$ cat src/rtl/control_pkg.sv
// Shared control encodings and the packed control word.
// Holds opcode constants, per-opcode field encodings and the bubble word.
package control_pkg;

  localparam int unsigned OP_NOP    = 0;
  localparam int unsigned OP_ADD    = 1;
  localparam int unsigned OP_SUB    = 2;
  localparam int unsigned OP_LOAD   = 3;
  localparam int unsigned OP_STORE  = 4;
  localparam int unsigned OP_BRANCH = 5;

  typedef struct packed {
    logic [3:0] calc;
    logic [2:0] mem;
    logic [1:0] wb;
    logic       illegal;
  } ctrlWord_t;

  localparam ctrlWord_t CW_BUBBLE = '0;
  localparam ctrlWord_t CW_NOP    = '{4'b0000, 3'b000, 2'b00, 1'b0};
  localparam ctrlWord_t CW_ADD    = '{4'b0010, 3'b000, 2'b10, 1'b0};
  localparam ctrlWord_t CW_SUB    = '{4'b0110, 3'b000, 2'b10, 1'b0};
  localparam ctrlWord_t CW_LOAD   = '{4'b0010, 3'b100, 2'b11, 1'b0};
  localparam ctrlWord_t CW_STORE  = '{4'b0010, 3'b010, 2'b00, 1'b0};
  localparam ctrlWord_t CW_BRANCH = '{4'b0110, 3'b001, 2'b00, 1'b0};

endpackage

$ cat src/rtl/pipeline_control_if.sv
// Decode-side handshake and per-stage control outputs of pipeline_control.
// master: decode/test side drives opCode/opValid/stall/flush; slave: pipeline_control.
interface pipeline_control_if #(
  parameter int OPCODE_WIDTH = 6,
  parameter int CALC_WIDTH   = 4,
  parameter int MEM_WIDTH    = 3,
  parameter int WB_WIDTH     = 2
);
  logic [OPCODE_WIDTH-1:0] opCode;
  logic                    opValid;
  logic                    stall;
  logic                    flush;
  logic [CALC_WIDTH-1:0]   calculationControl;
  logic                    exValid;
  logic [MEM_WIDTH-1:0]    memAccessControl;
  logic                    memValid;
  logic [WB_WIDTH-1:0]     writeBackControl;
  logic                    wbValid;
`ifdef PIPELINE_CONTROL_ILLEGAL_TRAP_EN
  logic                    illegalOp;

  modport master (
    output opCode, opValid, stall, flush,
    input  calculationControl, exValid,
    input  memAccessControl, memValid,
    input  writeBackControl, wbValid,
    input  illegalOp
  );
  modport slave (
    input  opCode, opValid, stall, flush,
    output calculationControl, exValid,
    output memAccessControl, memValid,
    output writeBackControl, wbValid,
    output illegalOp
  );
`else
  modport master (
    output opCode, opValid, stall, flush,
    input  calculationControl, exValid,
    input  memAccessControl, memValid,
    input  writeBackControl, wbValid
  );
  modport slave (
    input  opCode, opValid, stall, flush,
    output calculationControl, exValid,
    output memAccessControl, memValid,
    output writeBackControl, wbValid
  );
`endif
endinterface

$ cat src/rtl/control_decode.sv
// Combinational opcode -> control word decoder (shared with single-cycle path).
// Ports: opCode in; word = decoded control word; legal = opcode is defined.
module control_decode
  import control_pkg::*;
#(
  parameter int OPCODE_WIDTH = 6
) (
  input  logic [OPCODE_WIDTH-1:0] opCode,
  output ctrlWord_t               word,
  output logic                    legal
);

  always_comb begin
    word  = CW_BUBBLE;
    legal = 1'b1;
    unique case (1'b1)
      (opCode == OPCODE_WIDTH'(OP_NOP)):    word = CW_NOP;
      (opCode == OPCODE_WIDTH'(OP_ADD)):    word = CW_ADD;
      (opCode == OPCODE_WIDTH'(OP_SUB)):    word = CW_SUB;
      (opCode == OPCODE_WIDTH'(OP_LOAD)):   word = CW_LOAD;
      (opCode == OPCODE_WIDTH'(OP_STORE)):  word = CW_STORE;
      (opCode == OPCODE_WIDTH'(OP_BRANCH)): word = CW_BRANCH;
      default: begin
        word.illegal = 1'b1;
        legal        = 1'b0;
      end
    endcase
  end

endmodule

$ cat src/rtl/pipeline_control.sv
// Registered EX -> MEM -> WB control pipeline with stall and flush.
// Ports: clk, reset (sync, active-high), bus (slave modport of pipeline_control_if).
// Option: PIPELINE_CONTROL_ILLEGAL_TRAP_EN adds illegalOp and keeps illegal ops live.
module pipeline_control
  import control_pkg::*;
#(
  parameter int OPCODE_WIDTH = 6,
  parameter int CALC_WIDTH   = 4,
  parameter int MEM_WIDTH    = 3,
  parameter int WB_WIDTH     = 2
) (
  input logic               clk,
  input logic               reset,
  pipeline_control_if.slave bus
);

  ctrlWord_t decWord;
  logic      decLegal;
  logic      takeOp;
  ctrlWord_t exWord, memWord, wbWord;
  logic      exV, memV, wbV;

  control_decode #(
    .OPCODE_WIDTH(OPCODE_WIDTH)
  ) uDecode (
    .opCode(bus.opCode),
    .word  (decWord),
    .legal (decLegal)
  );

`ifdef PIPELINE_CONTROL_ILLEGAL_TRAP_EN
  // Illegal ops stay live so the trap bit reaches EX.
  assign takeOp = bus.opValid;
`else
  assign takeOp = bus.opValid & decLegal;
`endif

  always_ff @(posedge clk) begin
    if (reset) begin
      exWord  <= CW_BUBBLE;
      memWord <= CW_BUBBLE;
      wbWord  <= CW_BUBBLE;
      exV     <= 1'b0;
      memV    <= 1'b0;
      wbV     <= 1'b0;
    end else begin
      // WB always drains MEM so a branch in MEM completes.
      wbWord <= memWord;
      wbV    <= memV;
      if (bus.flush) begin
        exWord  <= CW_BUBBLE;
        exV     <= 1'b0;
        memWord <= CW_BUBBLE;
        memV    <= 1'b0;
      end else if (bus.stall) begin
        memWord <= CW_BUBBLE;
        memV    <= 1'b0;
      end else begin
        exWord  <= takeOp ? decWord : CW_BUBBLE;
        exV     <= takeOp;
        memWord <= exWord;
        memV    <= exV;
      end
    end
  end

  assign bus.calculationControl = CALC_WIDTH'(exWord.calc);
  assign bus.exValid            = exV;
  assign bus.memAccessControl   = MEM_WIDTH'(memWord.mem);
  assign bus.memValid           = memV;
  assign bus.writeBackControl   = WB_WIDTH'(wbWord.wb);
  assign bus.wbValid            = wbV;

`ifdef PIPELINE_CONTROL_ILLEGAL_TRAP_EN
  assign bus.illegalOp = exWord.illegal;
  logic unusedBits;
  assign unusedBits = ^{exWord.mem, exWord.wb,
                        memWord.calc, memWord.wb, memWord.illegal,
                        wbWord.calc, wbWord.mem, wbWord.illegal};
`else
  logic unusedBits;
  assign unusedBits = ^{exWord.mem, exWord.wb, exWord.illegal,
                        memWord.calc, memWord.wb, memWord.illegal,
                        wbWord.calc, wbWord.mem, wbWord.illegal};
`endif

endmodule

$ cat src/flat_wrapper.sv
// flat-port wrapper written by rule: the top's interface ports become plain ports
module pipeline_control_flat import control_pkg::*;
#(
  parameter int OPCODE_WIDTH = 6,
  parameter int CALC_WIDTH   = 4,
  parameter int MEM_WIDTH    = 3,
  parameter int WB_WIDTH     = 2
)
  (clk, reset, bus_opCode, bus_opValid, bus_stall, bus_flush, bus_calculationControl, bus_exValid, bus_memAccessControl, bus_memValid, bus_writeBackControl, bus_wbValid);
  pipeline_control_if #(.OPCODE_WIDTH(OPCODE_WIDTH), .CALC_WIDTH(CALC_WIDTH), .MEM_WIDTH(MEM_WIDTH), .WB_WIDTH(WB_WIDTH)) bus_i ();
  input logic clk;
  input logic reset;
  input wire logic [$bits(bus_i.opCode)-1:0] bus_opCode;
  input wire logic [$bits(bus_i.opValid)-1:0] bus_opValid;
  input wire logic [$bits(bus_i.stall)-1:0] bus_stall;
  input wire logic [$bits(bus_i.flush)-1:0] bus_flush;
  output wire logic [$bits(bus_i.calculationControl)-1:0] bus_calculationControl;
  output wire logic [$bits(bus_i.exValid)-1:0] bus_exValid;
  output wire logic [$bits(bus_i.memAccessControl)-1:0] bus_memAccessControl;
  output wire logic [$bits(bus_i.memValid)-1:0] bus_memValid;
  output wire logic [$bits(bus_i.writeBackControl)-1:0] bus_writeBackControl;
  output wire logic [$bits(bus_i.wbValid)-1:0] bus_wbValid;
  assign bus_i.opCode = bus_opCode;
  assign bus_i.opValid = bus_opValid;
  assign bus_i.stall = bus_stall;
  assign bus_i.flush = bus_flush;
  assign bus_calculationControl = bus_i.calculationControl;
  assign bus_exValid = bus_i.exValid;
  assign bus_memAccessControl = bus_i.memAccessControl;
  assign bus_memValid = bus_i.memValid;
  assign bus_writeBackControl = bus_i.writeBackControl;
  assign bus_wbValid = bus_i.wbValid;
  pipeline_control #(.OPCODE_WIDTH(OPCODE_WIDTH), .CALC_WIDTH(CALC_WIDTH), .MEM_WIDTH(MEM_WIDTH), .WB_WIDTH(WB_WIDTH)) u_core (.clk(clk), .reset(reset), .bus(bus_i));
endmodule
$ cat config.mk
export PLATFORM = asap7
export DESIGN_NAME = pipeline_control_flat
export DESIGN_NICKNAME = d
export VERILOG_FILES = /design/src/rtl/control_pkg.sv /design/src/rtl/pipeline_control_if.sv /design/src/rtl/control_decode.sv /design/src/rtl/pipeline_control.sv /design/src/flat_wrapper.sv
export SDC_FILE = /design/constraint.sdc
export NUM_CORES = 1
export LEC_CHECK = 0
export ABC_AREA = 1
export BUFFER_PORTS_ARGS = -buffer_cell BUFx2_ASAP7_75t_R
export CAP_MARGIN = 20
export CORE_UTILIZATION = 45
export CORNER = TC
export DETAILED_ROUTE_END_ITERATION = 6
export PLACE_DENSITY = 0.66
export SLEW_MARGIN = 20
export SYNTH_ARGS = -nofsm -noshare
export SYNTH_HDL_FRONTEND = slang
export SYNTH_HIERARCHICAL = 1
export SYNTH_MINIMUM_KEEP_SIZE = 0
export SYNTH_SLANG_ARGS = --single-unit
$ cat constraint.sdc
# times in ps, capacitances in fF
create_clock -name clk -period 210 [get_ports clk]
set_input_delay 42 -clock clk [delete_from_list [all_inputs] [get_ports clk]]
set_output_delay 42 -clock clk [all_outputs]
set_load 5 [all_outputs]
=== Word level (Yosys, flattened, before mapping) ===
Cells that the tools add are included.

* Output and inout port bits: 12
* Bits of input ports: 11
* Register bits after elaboration: 19
* Word-level logic and storage cells: 23

* Eq/ne operators: 5
* Muxes and demuxes: 4
* Bitwise gates (word level): 1
* Reductions and logical operators: 4

{| class="wikitable"
|+ Operators with widths
! kind !! number
|-
| $pmux 8 s5 || 1
|-
| $eq 6x2->1 const B || 2
|-
| $eq 6x3->1 const B || 2
|-
| $mux 9 || 1
|-
| $eq 6x1->1 const B || 1
|-
| $logic_not 6->1 || 1
|-
| $reduce_or 6->1 || 1
|-
| $reduce_or 3->1 || 1
|-
| $mux 1 || 2
|-
| $reduce_or 2->1 || 1
|-
| $and 1x1->1 || 1
|}

=== Logic depth before layout (Yosys ltp) ===
Gate-level depths: netlist (run 1).

* Depth in word-level cells: 5
* Mapped depth: 8
* Mapped depth without buffers: 8

=== Hierarchy ===
Netlist (run 1), hierarchy kept.

{| class="wikitable"
|+ By module, submodules not included
! module !! seq. area each (sq um) !! area an instance (sq um) !! times used !! cells an instance
|-
| pipeline_control || 5.540 || 11.139 || 1 || 87
|-
| control_decode || 0.000 || 3.018 || 1 || 28
|}

=== Worst setup path before layout (run 1) ===
No wires, ideal clock.

* Path type: input to register
* From: input port bus_opCode[4]
* To: register u_core.exV, in the netlist u_core/bus.exValid
* Cell stages on the path: 7
* Data required time: 190.9 ps
* Path slack: 11.9 ps
* Arrival: 179.0 ps
* Setup time: 19.1 ps
* Buffers on the path: 0
* Cells stage by stage: NOR2x2 -> AND2x4 -> INVx2 -> NAND2x2 -> NAND2x1 -> NOR2x2 -> OA21x2

* Longest elaborated chain between the ends: 4
* Elaborated cells between the ends (all ways): 9
* Those cells by class: eq/ne: 5; mux: 1; bitwise: 1; reduce/logical: 2

{| class="wikitable"
|+ Ends and longest elaborated chain
! item !! line !! source
|-
| from (decl) || flat_wrapper.sv:13 || <nowiki>input wire logic [$bits(bus_i.opCode)-1:0] bus_opCode;</nowiki>
|-
| $eq 6x1->1, or another cell as far along || control_decode.sv:18 || <nowiki>(opCode == OPCODE_WIDTH'(OP_ADD)): word = CW_ADD;</nowiki>
|-
| $reduce_or 6->1 (no source line) (*) || - ||
|-
| $mux 1 (*) || control_decode.sv:16 || <nowiki>unique case (1'b1)</nowiki>
|-
| net u_core.decLegal || pipeline_control.sv:18 || <nowiki>logic decLegal;</nowiki>
|-
| $and 1x1->1 (*) || pipeline_control.sv:35 || <nowiki>assign takeOp = bus.opValid & decLegal;</nowiki>
|-
| to (signal assigned) || pipeline_control.sv:60 || <nowiki>exV <= takeOp;</nowiki>
|-
| to (decl) || pipeline_control.sv:21 || <nowiki>logic exV, memV, wbV;</nowiki>
|}

The timed path passes the listed nets; every way through them passes the cells marked *.
A chain may end at the register's enable or synchronous reset.

=== Worst setup path in the final report (run 1) ===
* From: register u_core.exV, in the netlist u_core/bus.exValid
* To: output port bus_exValid

{| class="wikitable"
|+ RTL lines
! item !! line !! source
|-
| to (decl) || flat_wrapper.sv:18 || <nowiki>output wire logic [$bits(bus_i.exValid)-1:0] bus_exValid;</nowiki>
|}

No word-level cell between the ends.

==> key figures, run 1 <==
Run status
  • Result of the run: completed

Clock network
  • CTS hold repair buffers: 0
  • Clock-pin slew on the worst setup and hold paths: 33 ps
  • Post-CTS Resized: 0
  • Maximum clock path buffer count: 2
  • Clock network latency to the later pin of the worst-skew pair: 45 ps
  • Root buffer cell: BUFx2_ASAP7_75t_R
  • Clock sink total: 19
  • Clock tree from TritonCTS: built
  • Clock buffers created by TritonCTS: 3
  • Number of buffers inserted by post-CTS setup repair: 0
  • Maximum level of the CTS H-tree: 1

Detailed routing
  • Post-route ant nets: 0
  • Vias per Instance: approximately 4.4
  • Mean routed wirelength per cell: 0.9483 um
  • Vias: 764
  • Total routed wirelength: between 150 and 200 um
  • Final routed DRC violation total: 0
  • Drt first-iter violations: 6
  • Pre-Repair DR Iteration Count: 2

Timing
  • RSZ-0062 raised after global routing: no
  • Count of endpoints failing setup in the final report: 0
  • Transition time at the pin with the least slew margin: around 57 ps
  • Maximum frequency from static timing analysis: 5169 MHz
  • Headroom to the max-slew limit: just over 80%
  • Minimum period implied by the final worst setup slack: 193.5 ps
  • Setup tns final: 0 ps
  • Pins Over Slew Limit: 0
  • Period utilisation layout: 92.13%
  • Clock skew after layout: roughly 2.3 ps
  • Final Hold Violating Endpoints: 0

Pwr
  • Power density normalized to cell area: 11600 mW/mm2
  • Max rail drop VDD: ~5.7 mV
  • Internal power summed over all cells: 0.0001474 W
  • Net load switching power: 0.00004553 W
  • Net switching fraction of the power: about a quarter
  • Part of the total power dissipated in the clock network: roughly a third
  • Cell leakage power: 13.95 nW
  • Flop pwr share: about 55%
  • Combinational fraction of design power: 10.2%

Critical path
  • CP Data Required Time: around 170 ps
  • Largest fanout on the critical path: 2
  • Worst Setup Path Type: reg2out
  • CP Cell Sequence: INVx1, BUFx2
  • Arrival time of the worst setup path: between 150 and 200 ps
  • R2R depth: 2
  • Element type at the critical path end: output pin
  • Highest cell delay on the worst timing path: 61 ps
  • Category of the worst setup path launch point: flop
  • CP max-delay cell: DFFHQNx1_ASAP7_75t_R

Floorplanning
  • Floorplan die height: ~7.6 um
  • Die span in x: 7.568 um
  • Total die area: 57.27 um2
  • Starting density of the core: 46.91%
  • I/O pin count: 23
  • FP Rows: 20
  • Core Region: just under 30 um2

Finish
  • Final core utilization: 55.93%
  • Share of layout cells above drive strength 1: between 30% and 40%
  • Fill cells: 161
  • Layout-stage area growth over the synthesis result: 19.23%
  • Final #Nets: 146
  • Diode count: 0

Synthesis
  • Instance count of the mapped netlist: 113
  • Per-instance average area after synthesis: 0.1235 um2
  • Yosys warning total: 34
  • Synthesized cell area: between 10 and 15 um2

Run
  • Max_cap viols: 0

GRT
  • Global-route wire length before repair: 318 um
  • Overall global routing resource usage: 4.278%
  • Number of global-route vias before repair: about 780
  • Pin count of the biggest net entering global routing: 12
  • Total congestion overflow after global routing: 0

Place
  • Final Wtd Congestion: 0.4859
  • Final HPWL DP: 146.1 um
  • Number of buffers inserted by port buffering: 22

Hold path
  • Class of the most critical hold timing path: in2reg
  • Number of cells traversed by the worst hold path: 2
==> sequential cells by signal (all words and copies together), names as in the netlist <==
register                       count
u_core/bus.calculationControl      4
u_core/bus.exValid                 1
u_core/bus.memAccessControl        3
u_core/bus.memValid                1
u_core/bus.wbValid                 1
u_core/bus.writeBackControl        2
u_core/exWord                      5
u_core/memWord                     2
==> power by group through the flow <==
stage	sequential [W]	clock, W	combinational [W]
2_1_floorplan	0.000111	0	0.0000135
3_3_place_gp	0.000111	0	0.0000197
3_5_place_dp	0.000111	0	0.0000199
4_1_cts	0.000106	0.0000682	0.0000199
5_1_grt	0.000106	0.0000709	0.0000207
6_report	0.000106	0.0000670	0.0000197
==> cell type report <==
cell class / count / area [um2] / share of cell area, %
clock buffers: 4 / 0.4228 / 2.542
well taps: 40 / 1.166 / 7.011
multi-input cells: 57 / 6.182 / 37.16
tie cells: 2 / 0.08748 / 0.5259
flip-flops and latches: 19 / 5.540 / 33.30
repair buffers: 27 / 2.041 / 12.27
inverters: 25 / 1.196 / 7.187
==> final timing paths <==
path | startpoint | to | slack, ps
worst max-delay path | u_core/bus.exValid | bus_exValid | 17
worst max register to register | u_core/bus.exValid | u_core/bus.memValid | 97
worst min-delay path | reset | u_core/bus.writeBackControl[0] | 9
worst min register to register | u_core/memWord[1] | u_core/bus.writeBackControl[0] | 48
==> per-stage QoR <==
step                instance area [um2]  hold slack [ps]  setup WS, ps  cells  total power [W]
global placement                  16.21            49.17         1.391    170        0.0001309
floorplan                         14.00            37.50         15.66    114        0.0001247
CTS                               16.64            7.909         13.63    174        0.0001944
detailed placement                16.21            49.44       0.02376    170        0.0001310
global route                      16.64            5.744         8.693    174        0.0001978
finish                            16.64            8.801         16.52    174        0.0001930
==> layer usage <==
layer | GRT usage (%) | up-vias | wire length (um)
M1 | - | 362 | -
M2 | 8.447 | 366 | 64
M3 | 8.035 | 27 | 74
M4 | 1.568 | 9 | 14
M5 | 3.130 | 0 | 10
M6 | 0 | 0 | 0
M7 | 0 | - | 0
==> cell usage in the layout (no fill, tap or decap), drive strengths merged <==
master	count
AND2	1
AND3	6
AND4	1
AOI21	9
BUF	31
DFFHQN	19
INV	25
NAND2	23
NAND3	4
NOR2	12
OA21	1
TIELO	2
==> worst max-delay path, delay by kind of cell, from the launching register on <==
family / cells / cell delay [ps]
buffers and inverters: 2 / 46
DFF: 1 / 61
(Power assumes the default switching activity.)
==> run 2: changes to the inputs <==
- PLACE_DENSITY: 0.66 -> 0.68
- SYNTH_HIERARCHICAL: 1 -> default
- SYNTH_MINIMUM_KEEP_SIZE: 0 -> default
==> run 2 against run 1 <==
  * Wire length down 10%
  * Final cell count fell by 17%
  * Fmax grew 2.6%
  * Critical endpoint unchanged
  * Synthesized cell count shrank 19%
  * Clock skew increased by 0.24 ps
  * Combinational power is 11% lower
==> key figures, run 2 <==
Floorplanning
  • FP Rows: 17
  • I/O pin count: 23
  • Die span in x: ~6.9 um
  • Total die area: 47.65 um2
  • Core Region: roughly 22 um2
  • Floorplan die height: 6.903 um
  • Starting density of the core: between 40% and 50%

Critical path
  • CP max-delay cell: DFFHQNx1_ASAP7_75t_R
  • Largest fanout on the critical path: 2
  • CP startpoint: u_core.bus.exValid
  • CP Cell Sequence: INVx1, BUFx2
  • Category of the worst setup path launch point: flop
  • Highest cell delay on the worst timing path: 59 ps
  • Arrival time of the worst setup path: 147 ps
  • Element type at the critical path end: output pin
  • Worst Setup Path Type: reg2out
  • CP Data Required Time: 168 ps
  • Setup slack on the worst flop-to-flop path: 98 ps
  • Reg-to-Reg Start: u_core.bus.exValid

Finish
  • Flip-flop count of the largest register, all copies and words added: 4
  • Commonest cells after routing, fill and taps aside: BUFx2_ASAP7_75t_R (24), INVx1_ASAP7_75t_R (20), DFFHQNx1_ASAP7_75t_R (15)
  • Reg area: 4.374 um2
  • Share of layout cells above drive strength 1: about a third
  • Final #Nets: 122
  • Count of placed standard cells in the final layout, fillers left out: approximately 140
  • Layout-stage area growth over the synthesis result: 19.41%
  • Cell area after layout: 12.92 um2
  • Top register by number of flip-flops: u_core.exWord
  • Area of the multi-input gates: approximately 4.4 um2
  • Diode count: 0
  • Commonest non-fill, non-tap cell in the layout: BUFx2_ASAP7_75t_R
  • Fill cells: about 150

Pwr
  • Net load switching power: 0.00003793 W
  • Part of the total power dissipated in the clock network: between 30 and 40%
  • Combinational fraction of design power: 12.0%
  • Internal power summed over all cells: 0.0001090 W
  • Max rail drop VDD: 3.849 mV
  • Net switching fraction of the power: 25.81%
  • Flop pwr share: 57.3%
  • Cell leakage power: 10.59 nW
  • Power density normalized to cell area: between 10000 and 15000 mW/mm2

Clock network
  • Clock sink total: 15
  • Post-CTS Resized: 0
  • Root buffer cell: BUFx2_ASAP7_75t_R
  • Clock tree from TritonCTS: built
  • Maximum clock path buffer count: 2
  • Maximum level of the CTS H-tree: 1
  • Clock-pin slew on the worst setup and hold paths: 26 ps
  • Number of buffers inserted by post-CTS setup repair: 0
  • Clock buffers created by TritonCTS: 3
  • Clock network latency to the later pin of the worst-skew pair: 42 ps
  • CTS hold repair buffers: 0

Place
  • Final HPWL DP: 128.9 um
  • Number of buffers inserted by port buffering: 20
  • Worst-case setup slack after placement: 27.88 ps
  • Number of placed instances with taps included: 140
  • Final Wtd Congestion: 0.4710
  • Post-Place Cell Area: about 13 um2

Timing
  • Count of endpoints failing setup in the final report: 0
  • Period utilisation layout: roughly 90%
  • Minimum period implied by the final worst setup slack: 188.5 ps
  • Worst-case setup margin in the final layout: 21.47 ps
  • RSZ-0062 raised after global routing: no
  • Maximum frequency from static timing analysis: ~5300 MHz
  • Headroom to the max-slew limit: roughly 83%
  • Transition time at the pin with the least slew margin: 54.87 ps
  • Setup tns final: 0 ps
  • Final Hold Violating Endpoints: 0
  • Clock skew after layout: 2.555 ps
  • Pins Over Slew Limit: 0

Synthesis
  • Number of synthesized register bits: 15
  • Synthesized cell area: 10.82 um2
  • Yosys warning total: 1
  • Most used flip-flop cell after synthesis: DFFHQNx1_ASAP7_75t_R
  • Most area-hungry cell type in the Yosys netlist: DFFHQNx1_ASAP7_75t_R
  • Most used standard cells in the synthesized netlist: INVx1_ASAP7_75t_R (20), DFFHQNx1_ASAP7_75t_R (15), NAND2x1_ASAP7_75t_R (12), NOR2x1_ASAP7_75t_R (11), AOI21x1_ASAP7_75t_R (8)
  • Simple-gate area share of the yosys netlist: between 20% and 30%
  • Leading cell type by number of instances after synthesis: INVx1_ASAP7_75t_R
  • Synth top area share: 40.43%
  • Post-synthesis adder-cell area fraction: 0%
  • Sequential share of the synthesized area: 40.43%
  • Xor and xnor fraction of the mapped netlist area: 0%
  • Main combinational cell family by area after synthesis: simple AND/OR/NAND/NOR gates
  • Instance count of the mapped netlist: 92
  • Cells taking the most area after synthesis: DFFHQNx1_ASAP7_75t_R (40%), NAND2x1_ASAP7_75t_R (9.7%), NOR2x1_ASAP7_75t_R (8.9%)
  • Count of unique library cells instantiated by Yosys: 20
  • Fraction of synthesis flops using an asynchronous set or reset pin: 0%
  • Compound-Gate Fraction of Synth Area: 11.19%
  • Per-instance average area after synthesis: between 0.1 and 0.15 um2

Detailed routing
  • M2 wire length: 61 um
  • Post-route ant nets: 0
  • Pre-Repair DR Iteration Count: 2
  • Amount of wire on M3 after detailed routing: between 60 and 70 um
  • Final routed DRC violation total: 0
  • Mean routed wirelength per cell: 1.028 um
  • Total routed wirelength: between 100 and 150 um
  • Vias: 654
  • Vias per Instance: 4.542
  • Routed length on M4: 11 um
  • Drt first-iter violations: 12

GRT
  • Total congestion overflow after global routing: 0
  • Global-route wire length before repair: 266 um
  • Overall global routing resource usage: 4.314%
  • Pin count of the biggest net entering global routing: 9
  • Number of global-route vias before repair: 664

Run status
  • Result of the run: completed

Hold path
  • Start point of the worst min-delay path: reset
  • Class of the most critical hold timing path: in2reg

Run
  • Max_cap viols: 0
==> run 2: cell count changes in the layout (fill, tap and decap cells not counted), sizes merged <==
cell    before  now
AND4         1    0
AOI21        9    8
AOI211       0    1
BUF         31   25
DFFHQN      19   15
INV         25   23
NAND2       23   13
NAND3        4    0
NOR2        12   11
OR3          0    3
OR4          0    1
==> run 2: layer usage <==
layer | track usage, % | vias to the layer above | share of wire, %
M7 | 0 | - | 0
M6 | 0 | 0 | 0
M5 | 2.715 | 0 | 6.8
M4 | 2.230 | 12 | 7.4
M3 | 7.477 | 30 | 43
M2 | 8.993 | 313 | 41
M1 | - | 299 | -
==> run 2: cells by family (layout without fill, tap and decap cells) <==
| kind of cell | count (synthesis) | in the layout |
|---|---|---|
| AND/OR/NAND/NOR | 35 | 35 |
| buffers and inverters | 31 | 48 |
| flip-flops | 15 | 15 |
| AO/OA/AOI/OAI | 10 | 10 |
| other | 1 | 2 |
==> run 2: metrics by stage <==
| stage | hold slack [ps] | util, % | power, W |
|---|---|---|---|
| floorplan | 37.50 | - | 0.0001009 |
| CTS | 11.90 | 57.91 | 0.0001478 |
| global placement | 49.07 | 56.60 | 0.0001054 |
| finish | 12.26 | 57.91 | 0.0001469 |
| detailed placement | 49.37 | 56.60 | 0.0001056 |
| global route | 10.72 | 57.91 | 0.0001514 |
==> run 2: worst paths after layout <==
path	depth (start not counted)	end
max reg2reg	2	u_core.bus.memValid
min	2	u_core.bus.wbValid
min reg2reg	1	u_core.bus.writeBackControl[1]
max	2	bus_exValid
==> run 2: worst max-delay path, delay by kind of cell, from the launching register on <==
family | cells | cell delay [ps]
DFF | 1 | 59
buffers and inverters | 2 | 45
==> run 2: power groups by stage <==
| stage | Clock (W) | Combinational (W) | Sequential, W |
|---|---|---|---|
| after floorplan | 0 | 0.0000131 | 0.0000879 |
| after global placement | 0 | 0.0000176 | 0.0000879 |
| after detailed placement | 0 | 0.0000177 | 0.0000879 |
| after CTS | 0.0000459 | 0.0000177 | 0.0000842 |
| after global routing | 0.0000487 | 0.0000186 | 0.0000841 |
| final | 0.0000451 | 0.0000176 | 0.0000842 |
==> run 2: final cells by class <==
type	instances	share of cell area, %
multi-input cells	45	34.31
flip-flops and latches	15	33.86
repair buffers	21	11.96
inverters	23	9.255
well taps	34	7.675
clock buffers	4	2.257
tie cells	2	0.6772
==> run 3: changes to the inputs <==
- PLACE_DENSITY: 0.68 -> 0.82
==> run 3 against run 2 <==
  * Power rose by 11%
  * First-iteration DRC count fell by 58%
  * Design area rose by 1.0%
  * Via count rose by 3.8%
  * Clock-buffer cell count did not move
  * Global-route usage fell by 0.14 points
  * Clock power rose by 36%
  * Die area did not move
  * Sequential cell count did not move
  * Combinational power barely moved
  * Sequential share of layout area fell by 0.34 points
  * Critical endpoint unchanged
  * Largest cell class unchanged
  * Highest routed layer unchanged
==> key figures, run 3 (synthesis gave the netlist of run 2 again) <==
Detailed routing
  • Vias: 679
  • Drt first-iter violations: 5
  • Total routed wirelength: 146 um
  • Post-route ant nets: 0
  • Vias per Instance: 4.715
  • Pre-Repair DR Iteration Count: 2
  • Mean routed wirelength per cell: 1.014 um
  • Amount of wire on M3 after detailed routing: 65 um
  • Routed length on M4: 15 um
  • Final routed DRC violation total: 0
  • M2 wire length: approximately 55 um

Clock network
  • Number of buffers inserted by post-CTS setup repair: 0
  • Maximum clock path buffer count: 2
  • Clock-pin slew on the worst setup and hold paths: 27 ps
  • Clock buffers created by TritonCTS: 3
  • Maximum level of the CTS H-tree: 1
  • Root buffer cell: BUFx2_ASAP7_75t_R
  • Clock tree from TritonCTS: built
  • Clock network latency to the later pin of the worst-skew pair: 42 ps
  • CTS hold repair buffers: 0
  • Post-CTS Resized: 0
  • Clock sink total: 15

Pwr
  • Net load switching power: 0.00003880 W
  • Max rail drop VDD: 5.127 mV
  • Combinational fraction of design power: 10.8%
  • Cell leakage power: 10.82 nW
  • Pwr Total: 0.0001630 W
  • Net switching fraction of the power: 23.81%
  • Part of the total power dissipated in the clock network: 37.6%
  • Power density normalized to cell area: 12490 mW/mm2
  • Internal power summed over all cells: 0.0001242 W
  • Flop pwr share: 51.6%

Critical path
  • Number of buffers and inverters on the critical path: 2
  • Arrival time of the worst setup path: 149 ps
  • CP max-delay cell: DFFHQNx1_ASAP7_75t_R
  • Highest cell delay on the worst timing path: 60 ps
  • Largest fanout on the critical path: 2
  • Category of the worst setup path launch point: flop
  • R2R depth: 2
  • Kind of cell adding the most delay to the critical path: flip-flops
  • CP Data Required Time: 168 ps
  • R2r endpoint: u_core.bus.memValid
  • Worst Setup Path Type: reg2out
  • Setup slack on the worst flop-to-flop path: 93 ps
  • Reg-to-Reg Start: u_core.bus.exValid
  • CP Cell Sequence: INVx1, BUFx2
  • Element type at the critical path end: output pin

GRT
  • Pin count of the biggest net entering global routing: 10
  • Total congestion overflow after global routing: 0
  • Global-route wire length before repair: 259 um
  • Number of global-route vias before repair: 712
  • Overall global routing resource usage: 4.177%

Floorplanning
  • Floorplan die height: just under 7 um
  • FP Rows: 17
  • Core Region: 22.31 um2
  • Die span in x: about 6.9 um
  • Total die area: 47.65 um2
  • I/O pin count: 23
  • Starting density of the core: between 40 and 50%

Place
  • Number of buffers inserted by port buffering: 20
  • Final HPWL DP: 130.4 um
  • Final Wtd Congestion: 0.4668

Finish
  • Top register by number of flip-flops: u_core.exWord
  • Diode count: 0
  • Share of layout cells above drive strength 1: 33.64%
  • Layout-stage area growth over the synthesis result: 20.62%
  • Fill cells: 137
  • Flip-flop count of the largest register, all copies and words added: 4
  • Commonest cells after routing, fill and taps aside: BUFx2_ASAP7_75t_R (23), INVx1_ASAP7_75t_R (20), DFFHQNx1_ASAP7_75t_R (15)
  • Final #Nets: 122
  • Commonest non-fill, non-tap cell in the layout: BUFx2_ASAP7_75t_R

Timing
  • Clock skew after layout: 2.446 ps
  • Setup tns final: 0 ps
  • Worst slack on hold paths: 11.35 ps
  • Pins Over Slew Limit: 0
  • Headroom to the max-slew limit: between 80% and 90%
  • Final Hold Violating Endpoints: 0
  • Period utilisation layout: 91.10%
  • Count of endpoints failing setup in the final report: 0
  • Maximum frequency from static timing analysis: 5227 MHz
  • Transition time at the pin with the least slew margin: around 53 ps
  • Minimum period implied by the final worst setup slack: 191.3 ps
  • RSZ-0062 raised after global routing: no

Hold path
  • Worst Hold End: u_core.bus.writeBackControl[0]
  • Start point of the worst min-delay path: reset
  • Class of the most critical hold timing path: in2reg
  • Number of cells traversed by the worst hold path: 2

Run
  • Max_cap viols: 0

Run status
  • Result of the run: completed
run 3: power by group through the flow:
stage	clock (W)	combinational [W]	sequential, W
floorplan	0	0.0000131	0.0000879
global placement	0	0.0000173	0.0000879
detailed placement	0	0.0000176	0.0000879
CTS	0.0000621	0.0000176	0.0000841
global route	0.0000649	0.0000183	0.0000841
finish	0.0000613	0.0000175	0.0000842
run 3: how the worst max path moves through the flow:
stage,start,endpoint,slack [ps],depth (start not counted)
2_1_floorplan,bus_stall,u_core.exWord[4],52,7
3_3_place_gp,bus_opCode[1],u_core.exWord[3],29,6
3_5_place_dp,bus_opCode[1],u_core.exWord[3],28,6
4_1_cts,u_core.bus.exValid,bus_exValid,17,2
5_1_grt,u_core.bus.exValid,bus_exValid,12,2
6_report,u_core.bus.exValid,bus_exValid,19,2
run 3: layout make-up:
cell class              instances  area (um2)  area share [%]
tie cells                       2     0.08748          0.6704
inverters                      23       1.196           9.162
clock buffers                   4      0.4228           3.240
well taps                      34      0.9914           7.598
multi-input cells              45       4.432           33.97
flip-flops and latches         15       4.374           33.52
repair buffers                 21       1.545           11.84
run 3: through the flow:
stage	util (%)	instances	setup slack [ps]	instance area, um2
after global routing	58.50	144	12.39	13.05
after floorplan	-	93	51.60	10.86
final	58.50	144	18.68	13.05
after CTS	58.50	144	17.12	13.05
after detailed placement	56.60	140	27.83	12.63
after global placement	56.60	140	28.60	12.63
run 3: metal layers:
layer	vias to the layer above	GRT usage, %	share of wire (%)
M5	0	3.152	6.2
M7	-	0	0
M1	299	-	-
M6	0	0	0
M3	38	8.192	45
M4	9	1.715	10
M2	333	7.510	38
